File: src/rtl/fetch_mem_if.sv
// Memory-side handshake bundle for fetch_mem_unit.
// master: the fetch/memory unit issuing requests.
// slave: the memory answering with ack and read data.
interface fetch_mem_if;
  logic        mem_req;
  logic        mem_we;
  logic [8:0]  mem_addr;
  logic [15:0] mem_wdata;
  logic        mem_ack;
  logic [15:0] read_data;

  modport master (
    output mem_req,
    output mem_we,
    output mem_addr,
    output mem_wdata,
    input  mem_ack,
    input  read_data
  );

  modport slave (
    input  mem_req,
    input  mem_we,
    input  mem_addr,
    input  mem_wdata,
    output mem_ack,
    output read_data
  );
endinterface

File: src/rtl/fetch_mem_unit.sv
// fetch_mem_unit: program counter, data-address register, instruction
// register with combinational decode, and a three-state memory handshake
// FSM (IDLE -> WAIT -> DONE).
// Optional feature: define FETCH_INSTR_COUNT_EN to get a 16-bit counter of
// load_ir events on instr_count; otherwise instr_count is tied to zero.
module fetch_mem_unit (
  input  logic        clk,
  input  logic        reset,
  input  logic        load_pc,
  input  logic        reset_pc,
  input  logic        addr_sel,
  input  logic        load_ir,
  input  logic        load_addr,
  input  logic [1:0]  mem_cmd,
  input  logic [2:0]  nsel,
  input  logic [15:0] datapath_out,
  output logic [8:0]  PC,
  fetch_mem_if.master mem,
  output logic        mem_done,
  output logic [15:0] mdata,
  output logic [15:0] ir,
  output logic [2:0]  opcode,
  output logic [1:0]  op,
  output logic [2:0]  readnum,
  output logic [2:0]  writenum,
  output logic [1:0]  shift,
  output logic [15:0] sximm5,
  output logic [15:0] sximm8,
  output logic [15:0] instr_count
);

  typedef enum logic [1:0] {
    S_IDLE = 2'd0,
    S_WAIT = 2'd1,
    S_DONE = 2'd2
  } state_t;

  state_t      r_state;
  state_t      w_next_state;
  logic        w_accept;
  logic        w_complete;

  logic [8:0]  r_pc;
  logic [8:0]  r_da;
  logic [15:0] r_ir;
  logic [15:0] r_mdata;
  logic        r_mem_req;
  logic        r_mem_we;
  logic [8:0]  r_mem_addr;
  logic [15:0] r_mem_wdata;
  logic        r_mem_done;
  logic [8:0]  w_sel_addr;
  logic [2:0]  w_regnum;

  // Program counter: clear or increment on load_pc (9-bit wrap is natural)
  always_ff @(posedge clk) begin
    if (reset) begin
      r_pc <= '0;
    end else if (load_pc) begin
      r_pc <= reset_pc ? '0 : r_pc + 9'd1;
    end
  end

  // Data-address register fed from the datapath
  always_ff @(posedge clk) begin
    if (reset) begin
      r_da <= '0;
    end else if (load_addr) begin
      r_da <= datapath_out[8:0];
    end
  end

  // Instruction register captures the last word read from memory
  always_ff @(posedge clk) begin
    if (reset) begin
      r_ir <= '0;
    end else if (load_ir) begin
      r_ir <= r_mdata;
    end
  end

  // Address mux: instruction fetch uses PC, data access uses DA
  always_comb begin
    w_sel_addr = addr_sel ? r_pc : r_da;
  end

  // FSM state register
  always_ff @(posedge clk) begin
    if (reset) begin
      r_state <= S_IDLE;
    end else begin
      r_state <= w_next_state;
    end
  end

  // FSM next-state: only legal read/write commands are taken, only in IDLE
  always_comb begin
    w_next_state = r_state;
    w_accept     = 1'b0;
    w_complete   = 1'b0;
    case (r_state)
      S_IDLE: begin
        if (mem_cmd == 2'b01 || mem_cmd == 2'b11) begin
          w_accept     = 1'b1;
          w_next_state = S_WAIT;
        end
      end
      S_WAIT: begin
        if (mem.mem_ack) begin
          w_complete   = 1'b1;
          w_next_state = S_DONE;
        end
      end
      S_DONE: begin
        w_next_state = S_IDLE;
      end
      default: begin
        w_next_state = S_IDLE;
      end
    endcase
  end

  // Registered memory-side outputs; request fields freeze once accepted
  always_ff @(posedge clk) begin
    if (reset) begin
      r_mem_req   <= 1'b0;
      r_mem_we    <= 1'b0;
      r_mem_addr  <= '0;
      r_mem_wdata <= '0;
      r_mem_done  <= 1'b0;
    end else begin
      r_mem_done <= w_complete;
      if (w_accept) begin
        r_mem_req   <= 1'b1;
        r_mem_we    <= mem_cmd[1];
        r_mem_addr  <= w_sel_addr;
        r_mem_wdata <= datapath_out;
      end else if (w_complete) begin
        r_mem_req   <= 1'b0;
      end
    end
  end

  // Read data is captured on the same edge the ack is seen; writes leave it
  always_ff @(posedge clk) begin
    if (reset) begin
      r_mdata <= '0;
    end else if (w_complete && !r_mem_we) begin
      r_mdata <= mem.read_data;
    end
  end

  // Register-number select from one-hot nsel; illegal codes give zero
  always_comb begin
    w_regnum = 3'b000;
    case (nsel)
      3'b100:  w_regnum = r_ir[10:8];
      3'b010:  w_regnum = r_ir[7:5];
      3'b001:  w_regnum = r_ir[2:0];
      default: w_regnum = 3'b000;
    endcase
  end

`ifdef FETCH_INSTR_COUNT_EN
  logic [15:0] r_instr_count;

  // Count instruction loads, wrapping at 16 bits
  always_ff @(posedge clk) begin
    if (reset) begin
      r_instr_count <= '0;
    end else if (load_ir) begin
      r_instr_count <= r_instr_count + 16'd1;
    end
  end

  assign instr_count = r_instr_count;
`else
  assign instr_count = '0;
`endif

  assign PC            = r_pc;
  assign mdata         = r_mdata;
  assign ir            = r_ir;
  assign opcode        = r_ir[15:13];
  assign op            = r_ir[12:11];
  assign shift         = r_ir[4:3];
  assign sximm8        = {{8{r_ir[7]}}, r_ir[7:0]};
  assign sximm5        = {{11{r_ir[4]}}, r_ir[4:0]};
  assign readnum       = w_regnum;
  assign writenum      = w_regnum;
  assign mem_done      = r_mem_done;
  assign mem.mem_req   = r_mem_req;
  assign mem.mem_we    = r_mem_we;
  assign mem.mem_addr  = r_mem_addr;
  assign mem.mem_wdata = r_mem_wdata;

endmodule

File: src/flat_wrapper.sv
// flat-port wrapper written by rule: the top's interface ports become plain ports
module fetch_mem_unit_flat 
  (clk, reset, load_pc, reset_pc, addr_sel, load_ir, load_addr, mem_cmd, nsel, datapath_out, PC, mem_done, mdata, ir, opcode, op, readnum, writenum, shift, sximm5, sximm8, instr_count, mem_mem_req, mem_mem_we, mem_mem_addr, mem_mem_wdata, mem_mem_ack, mem_read_data);
  fetch_mem_if mem_i ();
  input  logic clk;
  input  logic reset;
  input  logic load_pc;
  input  logic reset_pc;
  input  logic addr_sel;
  input  logic load_ir;
  input  logic load_addr;
  input  logic [1:0] mem_cmd;
  input  logic [2:0] nsel;
  input  logic [15:0] datapath_out;
  output logic [8:0] PC;
  output logic mem_done;
  output logic [15:0] mdata;
  output logic [15:0] ir;
  output logic [2:0] opcode;
  output logic [1:0] op;
  output logic [2:0] readnum;
  output logic [2:0] writenum;
  output logic [1:0] shift;
  output logic [15:0] sximm5;
  output logic [15:0] sximm8;
  output logic [15:0] instr_count;
  output wire logic [$bits(mem_i.mem_req)-1:0] mem_mem_req;
  output wire logic [$bits(mem_i.mem_we)-1:0] mem_mem_we;
  output wire logic [$bits(mem_i.mem_addr)-1:0] mem_mem_addr;
  output wire logic [$bits(mem_i.mem_wdata)-1:0] mem_mem_wdata;
  input wire logic [$bits(mem_i.mem_ack)-1:0] mem_mem_ack;
  input wire logic [$bits(mem_i.read_data)-1:0] mem_read_data;
  assign mem_mem_req = mem_i.mem_req;
  assign mem_mem_we = mem_i.mem_we;
  assign mem_mem_addr = mem_i.mem_addr;
  assign mem_mem_wdata = mem_i.mem_wdata;
  assign mem_i.mem_ack = mem_mem_ack;
  assign mem_i.read_data = mem_read_data;
  fetch_mem_unit u_core (.clk(clk), .reset(reset), .load_pc(load_pc), .reset_pc(reset_pc), .addr_sel(addr_sel), .load_ir(load_ir), .load_addr(load_addr), .mem_cmd(mem_cmd), .nsel(nsel), .datapath_out(datapath_out), .PC(PC), .mem(mem_i), .mem_done(mem_done), .mdata(mdata), .ir(ir), .opcode(opcode), .op(op), .readnum(readnum), .writenum(writenum), .shift(shift), .sximm5(sximm5), .sximm8(sximm8), .instr_count(instr_count));
endmodule
File: config.mk
export PLATFORM = asap7
export DESIGN_NAME = fetch_mem_unit_flat
export DESIGN_NICKNAME = d
export VERILOG_FILES = /design/src/rtl/fetch_mem_if.sv /design/src/rtl/fetch_mem_unit.sv /design/src/flat_wrapper.sv
export SDC_FILE = /design/constraint.sdc
export NUM_CORES = 1
export LEC_CHECK = 0
export ABC_CLOCK_PERIOD_IN_PS = 560
export CELL_PAD_IN_SITES_DETAIL_PLACEMENT = 1
export CELL_PAD_IN_SITES_GLOBAL_PLACEMENT = 2
export CORE_ASPECT_RATIO = 1.1
export CORE_MARGIN = 1
export CORE_UTILIZATION = 30
export CORNER = WC
export DETAILED_ROUTE_END_ITERATION = 7
export DONT_BUFFER_PORTS = 1
export MAX_ROUTING_LAYER = M5
export PLACE_DENSITY = 0.8
export SETUP_SLACK_MARGIN = 30.0
export SLEW_MARGIN = 25
export SYNTH_ARGS = -nofsm -noshare
export SYNTH_HDL_FRONTEND = slang
export SYNTH_SLANG_ARGS = --single-unit
File: constraint.sdc
# times in ps, capacitances in fF
create_clock -name clk -period 560 [get_ports clk]
set_input_delay 0 -clock clk [delete_from_list [all_inputs] [get_ports clk]]
set_output_delay 0 -clock clk [all_outputs]
set_load 3 [all_outputs]
==> results of run 1 <==
==> cells by family (layout without fill, tap and decap cells) <==
group	after synthesis	count (layout)	synth area share (%)
AO/OA/AOI/OAI	91	91	19.05
XOR/XNOR	3	3	0.8100
buffers and inverters	213	262	25.14
flip-flops	80	80	39.27
other	1	16	0.07364
AND/OR/NAND/NOR	99	99	15.66
==> through the flow <==
step | instances | setup WS, ps | utilization (%) | instance area, um^2
final | 659 | 123.7 | 34.04 | 66.19
after global placement | 477 | 160.1 | 26.72 | 51.96
after detailed placement | 477 | 150.0 | 26.73 | 51.98
after CTS | 595 | 121.6 | 31.64 | 61.53
after floorplan | 502 | 215.6 | - | 60.06
after global routing | 659 | 103.5 | 34.04 | 66.19
==> power groups by stage <==
stage	Sequential, W	Clock (W)	Combinational [W]
floorplan	0.000153	0	0.0000595
global placement	0.000154	0	0.0000452
detailed placement	0.000155	0	0.0000458
CTS	0.000149	0.0000877	0.0000582
global route	0.000150	0.0000923	0.0000680
finish	0.000149	0.0000855	0.0000647
==> path summary, 6_finish.rpt <==
| kind | start | endpoint | slack, ps | depth (start not counted) |
|---|---|---|---|---|
| hold / removal | datapath_out[1] | u_core.mem.mem_wdata[1]$_SDFFE_PP0P_ | 6 | 4 |
| setup reg to reg | u_core.r_state[1]$_SDFFE_PP0P_ | u_core.mem.mem_wdata[14]$_SDFFE_PP0P_ | 124 | 4 |
| setup / recovery | u_core.r_state[1]$_SDFFE_PP0P_ | u_core.mem.mem_wdata[14]$_SDFFE_PP0P_ | 124 | 4 |
| hold reg to reg | u_core.mem.mem_addr[6]$_SDFFE_PP0P_ | u_core.mem.mem_addr[6]$_SDFFE_PP0P_ | 91 | 1 |
==> flip-flops by register name, summed over array words and instances, names as in the netlist <==
name and count:
u_core.PC 9, u_core.ir 16, u_core.mdata 16, u_core.mem.mem_addr 9, u_core.mem.mem_req 1, u_core.mem.mem_wdata 16, u_core.mem.mem_we 1, u_core.mem_done 1
u_core.r_da 9, u_core.r_state 2
==> what timing repair did <==
action                                 4_1_cts  5_1_grt
endpoints found under the hold margin       80       36
hold buffers                               102       64
setup buffers                                0        0
==> final cells by class <==
| class | count | share of cell area, % |
|---|---|---|
| flip-flops and latches | 80 | 35.24 |
| multi-input cells | 193 | 31.87 |
| repair buffers | 170 | 18.74 |
| inverters | 76 | 5.132 |
| well taps | 108 | 4.758 |
| clock inverters | 7 | 1.806 |
| clock buffers | 9 | 1.388 |
| tie cells | 16 | 1.057 |
==> cell usage in the layout, fill, tap and decap left out, types with 3 or more instances in the layout <==
| cell type | synthesis | final |
|---|---|---|
| AND2x2 | 5 | 5 |
| AND3x1 | 6 | 6 |
| AO21x1 | 4 | 4 |
| AOI211x1 | 9 | 9 |
| BUFx2 | 115 | 169 |
| BUFx4 | 0 | 9 |
| DFFHQNx1 | 80 | 80 |
| INVx1 | 75 | 72 |
| INVx2 | 1 | 3 |
| INVx6 | 0 | 3 |
| NAND2x1 | 43 | 43 |
| NOR2x1 | 3 | 3 |
| OA211x2 | 67 | 67 |
| OA22x2 | 3 | 3 |
| OAI22x1 | 3 | 3 |
| OR2x2 | 28 | 28 |
| OR3x1 | 4 | 4 |
| TIELOx1 | 1 | 16 |
| XNOR2x2 | 3 | 3 |
==> worst max-delay path, stage by stage (launching register included) <==
cell and delay [ps]:
DFFHQNx1 136, AND3x1 118, BUFx2 82, OA211x2 51, BUFx2 27
==> routing by layer <==
layer | share of wire [%] | global-route usage [%] | vias up
M7 | 0 | - | -
M6 | 0 | - | 0
M5 | 6.3 | 2.754 | 0
M4 | 8.6 | 2.744 | 98
M3 | 48 | 11.64 | 241
M2 | 37 | 11.46 | 2078
M1 | - | - | 1556
==> results.sh, run 1 <==
export IMPL_swShare_pct=32.24
export IMPL_wl_m4_um=113
export IMPL_diodes=0
export IMPL_grt_max_degree=44
export IMPL_crit_fanout=15
export IMPL_p_comb_share_pct=21.6
export IMPL_via_per_inst=6.029
export IMPL_place_hpwl_um=854.1
export IMPL_dieArea_um2=258.3
export IMPL_final_setup_viol_count=0
export IMPL_crit_type="reg -> reg"
export IMPL_hold_viol_final=0
export IMPL_leakagePower_nw=771.7
export IMPL_grt_ovfl_total=0
export IMPL_cp_required_ps=637
export IMPL_outcome="finished clean"
export IMPL_p_int_w=0.0002021
export IMPL_synth_common_cells="BUFx2 (115), DFFHQNx1 (80), INVx1 (75)"
export IMPL_async_reset_ff_share_pct=0
export IMPL_yosysUniqueCellTypes=33
export IMPL_io_pins=175
export IMPL_synth_warnings=1
export IMPL_cts_made_buffers=9
export IMPL_area_growth_pct=11.44
export IMPL_relSlewSlack_pct=27.27
export IMPL_maxCapViolCount=0
export IMPL_slew_viol_final=0
export IMPL_crit_path_end_kind="register"
export IMPL_clockBufferDepth=2
export IMPL_cts_max_level=3
export IMPL_grt_pass1_vias=3733
export IMPL_drtIter0Drc=88
export IMPL_power_frac_seq_pct=49.8
export IMPL_multi_input_area_um2=21.10
export IMPL_routed_wl_um=1321
export IMPL_synth_top_area_share_pct=39.27
export IMPL_wire_per_inst_um=2.005
export IMPL_clock_sinks=80
export IMPL_num_rows=54
export IMPL_postSynthCellCount=487
export IMPL_ys_seq_area_share_pct=39.27
export IMPL_drive_above_1_share_pct=55.35
export IMPL_fmax_ghz=2.292
export IMPL_vias=3973
export IMPL_grt_pass1_wl_um=1904
export IMPL_clkSlewWorstSetupHoldPaths_ps=48
export IMPL_power_total_w=0.0002994
export IMPL_min_path_type="in -> reg"
export IMPL_synth_most_common_cell="BUFx2"
export IMPL_tightest_slew_ps=232.8
export IMPL_seq_area_um2=23.33
export IMPL_antenna_left=0
export IMPL_fin_crit_sh_pct=77.91
export IMPL_synth_cell_area_um2=59.40
export IMPL_wl_m3_um=636
export IMPL_cts_resized=0
export IMPL_tns_ps=0
export IMPL_peakVddDrop_uv=1139
export IMPL_grt_usage_pct=7.592
export IMPL_drc=0
export IMPL_worst_ep_arrival_time_ps=514
export IMPL_p_sw_w=0.00009651
export IMPL_clock_latency_ps=96
export IMPL_yosys_area_top_type="DFFHQNx1"
export IMPL_synth_area_leaders="DFFHQNx1 (39%), BUFx2 (14%), OA211x2 (13%), NAND2x1 (6.3%), INVx1 (5.5%)"
export IMPL_chipWidth_um=15.42
export IMPL_fin_hold_ws_ps=6.078
export IMPL_core_area_um2=194.5
export IMPL_grt_setup_unrepaired="false"
export IMPL_wl_m2_um=487
export IMPL_fill_cells=1140
export IMPL_start_util_pct=30.54
export IMPL_dr_pass1_iters=4
export IMPL_powerDensity_nw_per_um2=4523
export IMPL_ys_flop_type="DFFHQNx1"
export IMPL_port_buffers=0
export IMPL_final_nets=591
export IMPL_power_frac_clock_pct=28.6
export IMPL_root_buffer="BUFx4"
export IMPL_layout_min_cycle_time_ps=436.3
export IMPL_synth_avg_cell_area_um2=0.1220
export IMPL_fin_skew_ps=7.129
export IMPL_tritoncts="built"
export IMPL_gp_congestion=0.5752
export IMPL_synth_seq_cells=80
export IMPL_die_h_um=16.76
export IMPL_start_kind="register"
Note: power is estimated with default switching activity, not from simulation.
==> run 2, diff against run 1 <==
--- a/config.mk
+++ b/config.mk
@@ -5,7 +5,7 @@
 export SDC_FILE = /design/constraint.sdc
 export NUM_CORES = 1
 export LEC_CHECK = 0
-export ABC_CLOCK_PERIOD_IN_PS = 560
+export ABC_CLOCK_PERIOD_IN_PS = 390
 export CELL_PAD_IN_SITES_DETAIL_PLACEMENT = 1
 export CELL_PAD_IN_SITES_GLOBAL_PLACEMENT = 2
 export CORE_ASPECT_RATIO = 1.1
@@ -15,7 +15,7 @@
 export DETAILED_ROUTE_END_ITERATION = 7
 export DONT_BUFFER_PORTS = 1
 export MAX_ROUTING_LAYER = M5
-export PLACE_DENSITY = 0.8
+export PLACE_DENSITY = 0.82
 export SETUP_SLACK_MARGIN = 30.0
 export SLEW_MARGIN = 25
 export SYNTH_ARGS = -nofsm -noshare
==> constraint.sdc (replaced) <==
# times in ps, capacitances in fF
create_clock -name clk -period 390 [get_ports clk]
set_input_delay 0 -clock clk [delete_from_list [all_inputs] [get_ports clk]]
set_output_delay 0 -clock clk [all_outputs]
set_load 3 [all_outputs]
==> results.sh, run 2 (synthesis results as in run 1) <==
export IMPL_worst_ep_arrival_time_ps=445
export IMPL_pre_cts_slack_ps=35.31
export IMPL_die_h_um=16.76
export IMPL_swShare_pct=30.09
export IMPL_antenna_left=0
export IMPL_tritoncts="built"
export IMPL_timing_rr_end="u_core.PC[8]$_SDFFE_PP0P_"
export IMPL_cts_max_level=3
export IMPL_final_common_cell="BUFx2"
export IMPL_setup_slack_ps=39.56
export IMPL_drtIter0Drc=64
export IMPL_min_path_type="in -> reg"
export IMPL_place_hpwl_um=871.1
export IMPL_power_frac_seq_pct=49.7
export IMPL_cp_startpoint="u_core.PC[1]$_SDFFE_PP0P_"
export IMPL_crit_fanout=5
export IMPL_vias=3942
export IMPL_tns_ps=0
export IMPL_leakagePower_nw=757.7
export IMPL_grt_max_degree=34
export IMPL_clockBufferDepth=2
export IMPL_peakVddDrop_uv=1519
export IMPL_rrSetupSlack_ps=40
export IMPL_worstPathCellList="OR2x2, OR5x1, OR5x1, AND3x2"
export IMPL_cpMostUsedCell="OR5x1"
export IMPL_crit_type="reg -> reg"
export IMPL_grt_ovfl_total=0
export IMPL_start_util_pct=30.54
export IMPL_clock_sinks=80
export IMPL_final_cell_mix="BUFx2 (158), DFFHQNx1 (78), INVx1 (72), OA211x2 (67), NAND2x1 (43)"
export IMPL_io_pins=175
export IMPL_dr_pass1_iters=3
export IMPL_wire_per_inst_um=2.032
export IMPL_fin_skew_ps=7.210
export IMPL_gp_congestion=0.5732
export IMPL_final_nets=584
export IMPL_relSlewSlack_pct=36.43
export IMPL_p_sw_w=0.0001296
export IMPL_grt_setup_unrepaired="false"
export IMPL_start_kind="register"
export IMPL_via_per_inst=6.046
export IMPL_core_area_um2=194.5
export IMPL_cts_made_buffers=9
export IMPL_clock_latency_ps=95
export IMPL_fill_cells=1128
export IMPL_area_growth_pct=10.46
export IMPL_setup_worst_path_end="u_core.PC[8]$_SDFFE_PP0P_"
export IMPL_dieArea_um2=258.3
export IMPL_hold_viol_final=0
export IMPL_grt_usage_pct=7.885
export IMPL_fmax_ghz=2.854
export IMPL_layout_min_cycle_time_ps=350.4
export IMPL_grt_pass1_wl_um=1988
export IMPL_slew_viol_final=0
export IMPL_port_buffers=0
export IMPL_fin_crit_sh_pct=89.86
export IMPL_drc=0
export IMPL_outcome="finished clean"
export IMPL_powerDensity_nw_per_um2=6565
export IMPL_fin_hold_ws_ps=5.544
export IMPL_drive_above_1_share_pct=55.15
export IMPL_power_total_w=0.0004307
export IMPL_worst_r2r_path_depth=4
export IMPL_maxCapViolCount=0
export IMPL_routed_wl_um=1325
export IMPL_p_comb_share_pct=20.9
export IMPL_grt_pass1_vias=3824
export IMPL_final_setup_viol_count=0
export IMPL_crit_path_end_kind="register"
export IMPL_root_buffer="BUFx4"
export IMPL_crit_path_max_incr_delay_ps=109
export IMPL_r2r_start="u_core.PC[1]$_SDFFE_PP0P_"
export IMPL_power_frac_clock_pct=29.3
export IMPL_chipWidth_um=15.42
export IMPL_num_rows=54
export IMPL_tightest_slew_ps=203.4
export IMPL_cp_required_ps=484
export IMPL_clkSlewWorstSetupHoldPaths_ps=43
export IMPL_p_int_w=0.0003004
export IMPL_cp_slowest_cell="DFFHQNx1"
export IMPL_diodes=0
## run 2: cell types whose count changed in the layout (fill, tap and decap cells not counted), sizes merged
cell,before,now
CKINVDC,2,0
BUF,179,174
## run 2: per-stage QoR
| step | cells | instance area (um^2) | util [%] |
|---|---|---|---|
| after floorplan | 502 | 60.06 | - |
| after detailed placement | 486 | 52.84 | 27.17 |
| after global routing | 652 | 65.61 | 33.74 |
| after global placement | 486 | 52.84 | 27.17 |
| after CTS | 603 | 61.99 | 31.88 |
| final | 652 | 65.61 | 33.74 |
## run 2: power by group through the flow
stage | Clock [W] | Sequential (W) | Combinational (W)
after floorplan | 0 | 0.000220 | 0.0000852
after global placement | 0 | 0.000222 | 0.0000661
after detailed placement | 0 | 0.000222 | 0.0000671
after CTS | 0.000130 | 0.000214 | 0.0000842
after global routing | 0.000135 | 0.000215 | 0.0000951
final | 0.000126 | 0.000214 | 0.0000902
## run 2: worst min-delay path by stage
stage,start,to,cells past startpoint
finish,datapath_out[13],u_core.mem.mem_wdata[13]$_SDFFE_PP0P_,4
global route,datapath_out[13],u_core.mem.mem_wdata[13]$_SDFFE_PP0P_,4
CTS,mem_read_data[6],u_core.mdata[6]$_SDFFE_PP0P_,2
detailed placement,reset,u_core.mem.mem_addr[5]$_SDFFE_PP0P_,1
global placement,reset,u_core.mem.mem_addr[8]$_SDFFE_PP0P_,1
floorplan,mem_mem_ack,u_core.mem_done$_SDFF_PP0_,1
## run 2: critical path, delay by kind of cell, from the launching register on
| kind | cells | cell delay, ps |
|---|---|---|
| simple gates | 4 | 238 |
| flops | 1 | 109 |
## run 2: what timing repair did
item / in CTS / in global routing
endpoints found under the setup margin: 2 / 18
cloned: 0 / 0
hold buffers: 101 / 46
hold endpoints to repair: 80 / 36
setup buffers: 0 / 3
resized for setup: 1 / 3
## run 2: final cells by class
class	instances	area (um^2)	area share, %
multi-input combinational	193	21.10	32.16
tie	16	0.6998	1.067
inverter	76	3.397	5.178
sequential	80	23.36	35.60
clock inverter	5	0.4520	0.6889
clock buffer	11	1.327	2.022
tap	108	3.149	4.800
timing repair buffer	163	12.13	18.49
## run 2: metal layers
layer	GRT usage [%]	vias to the layer above	routed length (um)
M7	-	-	0
M6	-	0	0
M5	2.314	0	77
M4	3.299	117	128
M3	12.41	248	641
M2	11.60	2036	477
M1	-	1541	-
==> run 3, diff against run 2 <==
--- a/config.mk
+++ b/config.mk
@@ -8,10 +8,10 @@
 export ABC_CLOCK_PERIOD_IN_PS = 390
 export CELL_PAD_IN_SITES_DETAIL_PLACEMENT = 1
 export CELL_PAD_IN_SITES_GLOBAL_PLACEMENT = 2
-export CORE_ASPECT_RATIO = 1.1
 export CORE_MARGIN = 1
 export CORE_UTILIZATION = 30
 export CORNER = WC
+export CTS_BUF_LIST = BUFx8_ASAP7_75t_R
 export DETAILED_ROUTE_END_ITERATION = 7
 export DONT_BUFFER_PORTS = 1
 export MAX_ROUTING_LAYER = M5
==> results.sh, run 3 (synthesis results as in run 1) <==
export IMPL_outcome="finished clean"
export IMPL_final_nets=543
export IMPL_dieArea_um2=258.3
export IMPL_layout_cells_non_filler=605
export IMPL_via_per_inst=6.253
export IMPL_gp_congestion=0.5929
export IMPL_core_area_um2=193.3
export IMPL_port_buffers=0
export IMPL_power_total_w=0.0004447
export IMPL_maxCapViolCount=0
export IMPL_peakVddDrop_uv=1880
export IMPL_worst_ep_arrival_time_ps=428
export IMPL_grt_usage_pct=7.929
export IMPL_fmax_ghz=2.858
export IMPL_routed_wl_um=1335
export IMPL_place_hpwl_um=836.5
export IMPL_root_buffer="BUFx8"
export IMPL_diodes=0
export IMPL_grt_pass1_vias=3716
export IMPL_drtIter0Drc=75
export IMPL_io_pins=175
export IMPL_crit_path_end_kind="register"
export IMPL_cp_required_ps=468
export IMPL_grt_max_degree=63
export IMPL_use_m2_pct=11.69
export IMPL_relSlewSlack_pct=34.77
export IMPL_leakagePower_nw=719.9
export IMPL_final_cell_mix="BUFx2 (117), DFFHQNx1 (79), INVx1 (73), OA211x2 (67), NAND2x1 (43)"
export IMPL_grtUsagem3_pct=12.13
export IMPL_start_kind="register"
export IMPL_hold_viol_final=0
export IMPL_drc=0
export IMPL_tightest_slew_ps=208.7
export IMPL_dr_pass1_iters=4
export IMPL_clock_sinks=80
export IMPL_cts_made_buffers=9
export IMPL_drive_above_1_share_pct=51.09
export IMPL_area_growth_pct=5.965
export IMPL_grt_busiest_layer="M3"
export IMPL_clock_latency_ps=77
export IMPL_slew_viol_final=0
export IMPL_dp_cells=480
export IMPL_crit_fanout=5
export IMPL_clkSlewWorstSetupHoldPaths_ps=27
export IMPL_grt_setup_unrepaired="false"
export IMPL_dpl_instance_area_um2=52.60
export IMPL_grt_pass1_wl_um=1977
export IMPL_clockBufferDepth=2
export IMPL_final_setup_viol_count=0
export IMPL_fin_skew_ps=4.179
export IMPL_antenna_left=0
export IMPL_wire_per_inst_um=2.207
export IMPL_fin_crit_sh_pct=89.73
export IMPL_crit_type="reg -> reg"
export IMPL_use_m4_pct=3.223
export IMPL_grt_ovfl_total=0
export IMPL_start_util_pct=30.72
export IMPL_num_rows=51
export IMPL_chipWidth_um=16.07
export IMPL_final_common_cell="BUFx2"
export IMPL_tns_ps=0
export IMPL_tritoncts="built"
export IMPL_min_path_type="in -> reg"
export IMPL_powerDensity_nw_per_um2=7065
export IMPL_layout_min_cycle_time_ps=349.9
export IMPL_cts_max_level=3
export IMPL_design_area_um2=62.94
export IMPL_vias=3783
export IMPL_die_h_um=16.07
export IMPL_fin_util_pct=32.56
## run 3: critical path: stages (launching register included)
cell and delay [ps]:
DFFHQNx1 107, OR2x2 51, OR5x1 86, OR5x1 76
AND3x2 30
## run 3: routing by layer
layer | wire (um) | up-vias
M7 | 0 | -
M6 | 0 | 0
M5 | 77 | 0
M4 | 124 | 92
M3 | 647 | 233
M2 | 485 | 1997
M1 | - | 1461
## run 3: worst paths after layout
check	from	to	slack (ps)	depth (start not counted)
worst min register to register	u_core.mem.mem_addr[0]$_SDFFE_PP0P_	u_core.mem.mem_addr[0]$_SDFFE_PP0P_	87	1
worst max register to register	u_core.PC[2]$_SDFFE_PP0P_	u_core.PC[8]$_SDFFE_PP0P_	40	4
worst max-delay path	u_core.PC[2]$_SDFFE_PP0P_	u_core.PC[8]$_SDFFE_PP0P_	40	4
worst min-delay path	datapath_out[10]	u_core.mem.mem_wdata[10]$_SDFFE_PP0P_	4	3
## run 3: final cells by class
cell class | instances | area [um^2]
Sequential cell | 80 | 23.34
Timing Repair Buffer | 121 | 8.967
Multi-Input combinational cell | 194 | 21.39
Fill cell | 1093 | 130.4
Tap cell | 102 | 2.974
Clock inverter | 7 | 0.5832
Inverter | 76 | 3.412
Tie cell | 16 | 0.6998
Clock buffer | 9 | 1.575
## run 3: where the power goes
group	internal (W)	switching, W	leakage, nW
Clock	0.0000683	0.0000747	38.9
Combinational	0.0000361	0.0000499	462
Sequential	0.000207	0.00000792	219
Total	0.000311	0.000133	720
## run 3: what timing repair did
| item | in CTS | in global routing |
|---|---|---|
| hold buffers | 101 | 5 |
| gates resized for setup | 0 | 2 |
| setup buffers | 0 | 2 |
| endpoints found under the hold margin | 80 | 5 |
| setup endpoints to repair | 0 | 21 |
## run 3: per-stage QoR
stage | hold WS [ps] | setup slack (ps)
6_report | 4.482 | 40.05
3_5_place_dp | -3.963 | 28.64
4_1_cts | -0.9343 | 30.94
2_1_floorplan | 7.210 | 45.62
3_3_place_gp | -3.742 | 35.51
5_1_grt | 0.1076 | 31.78
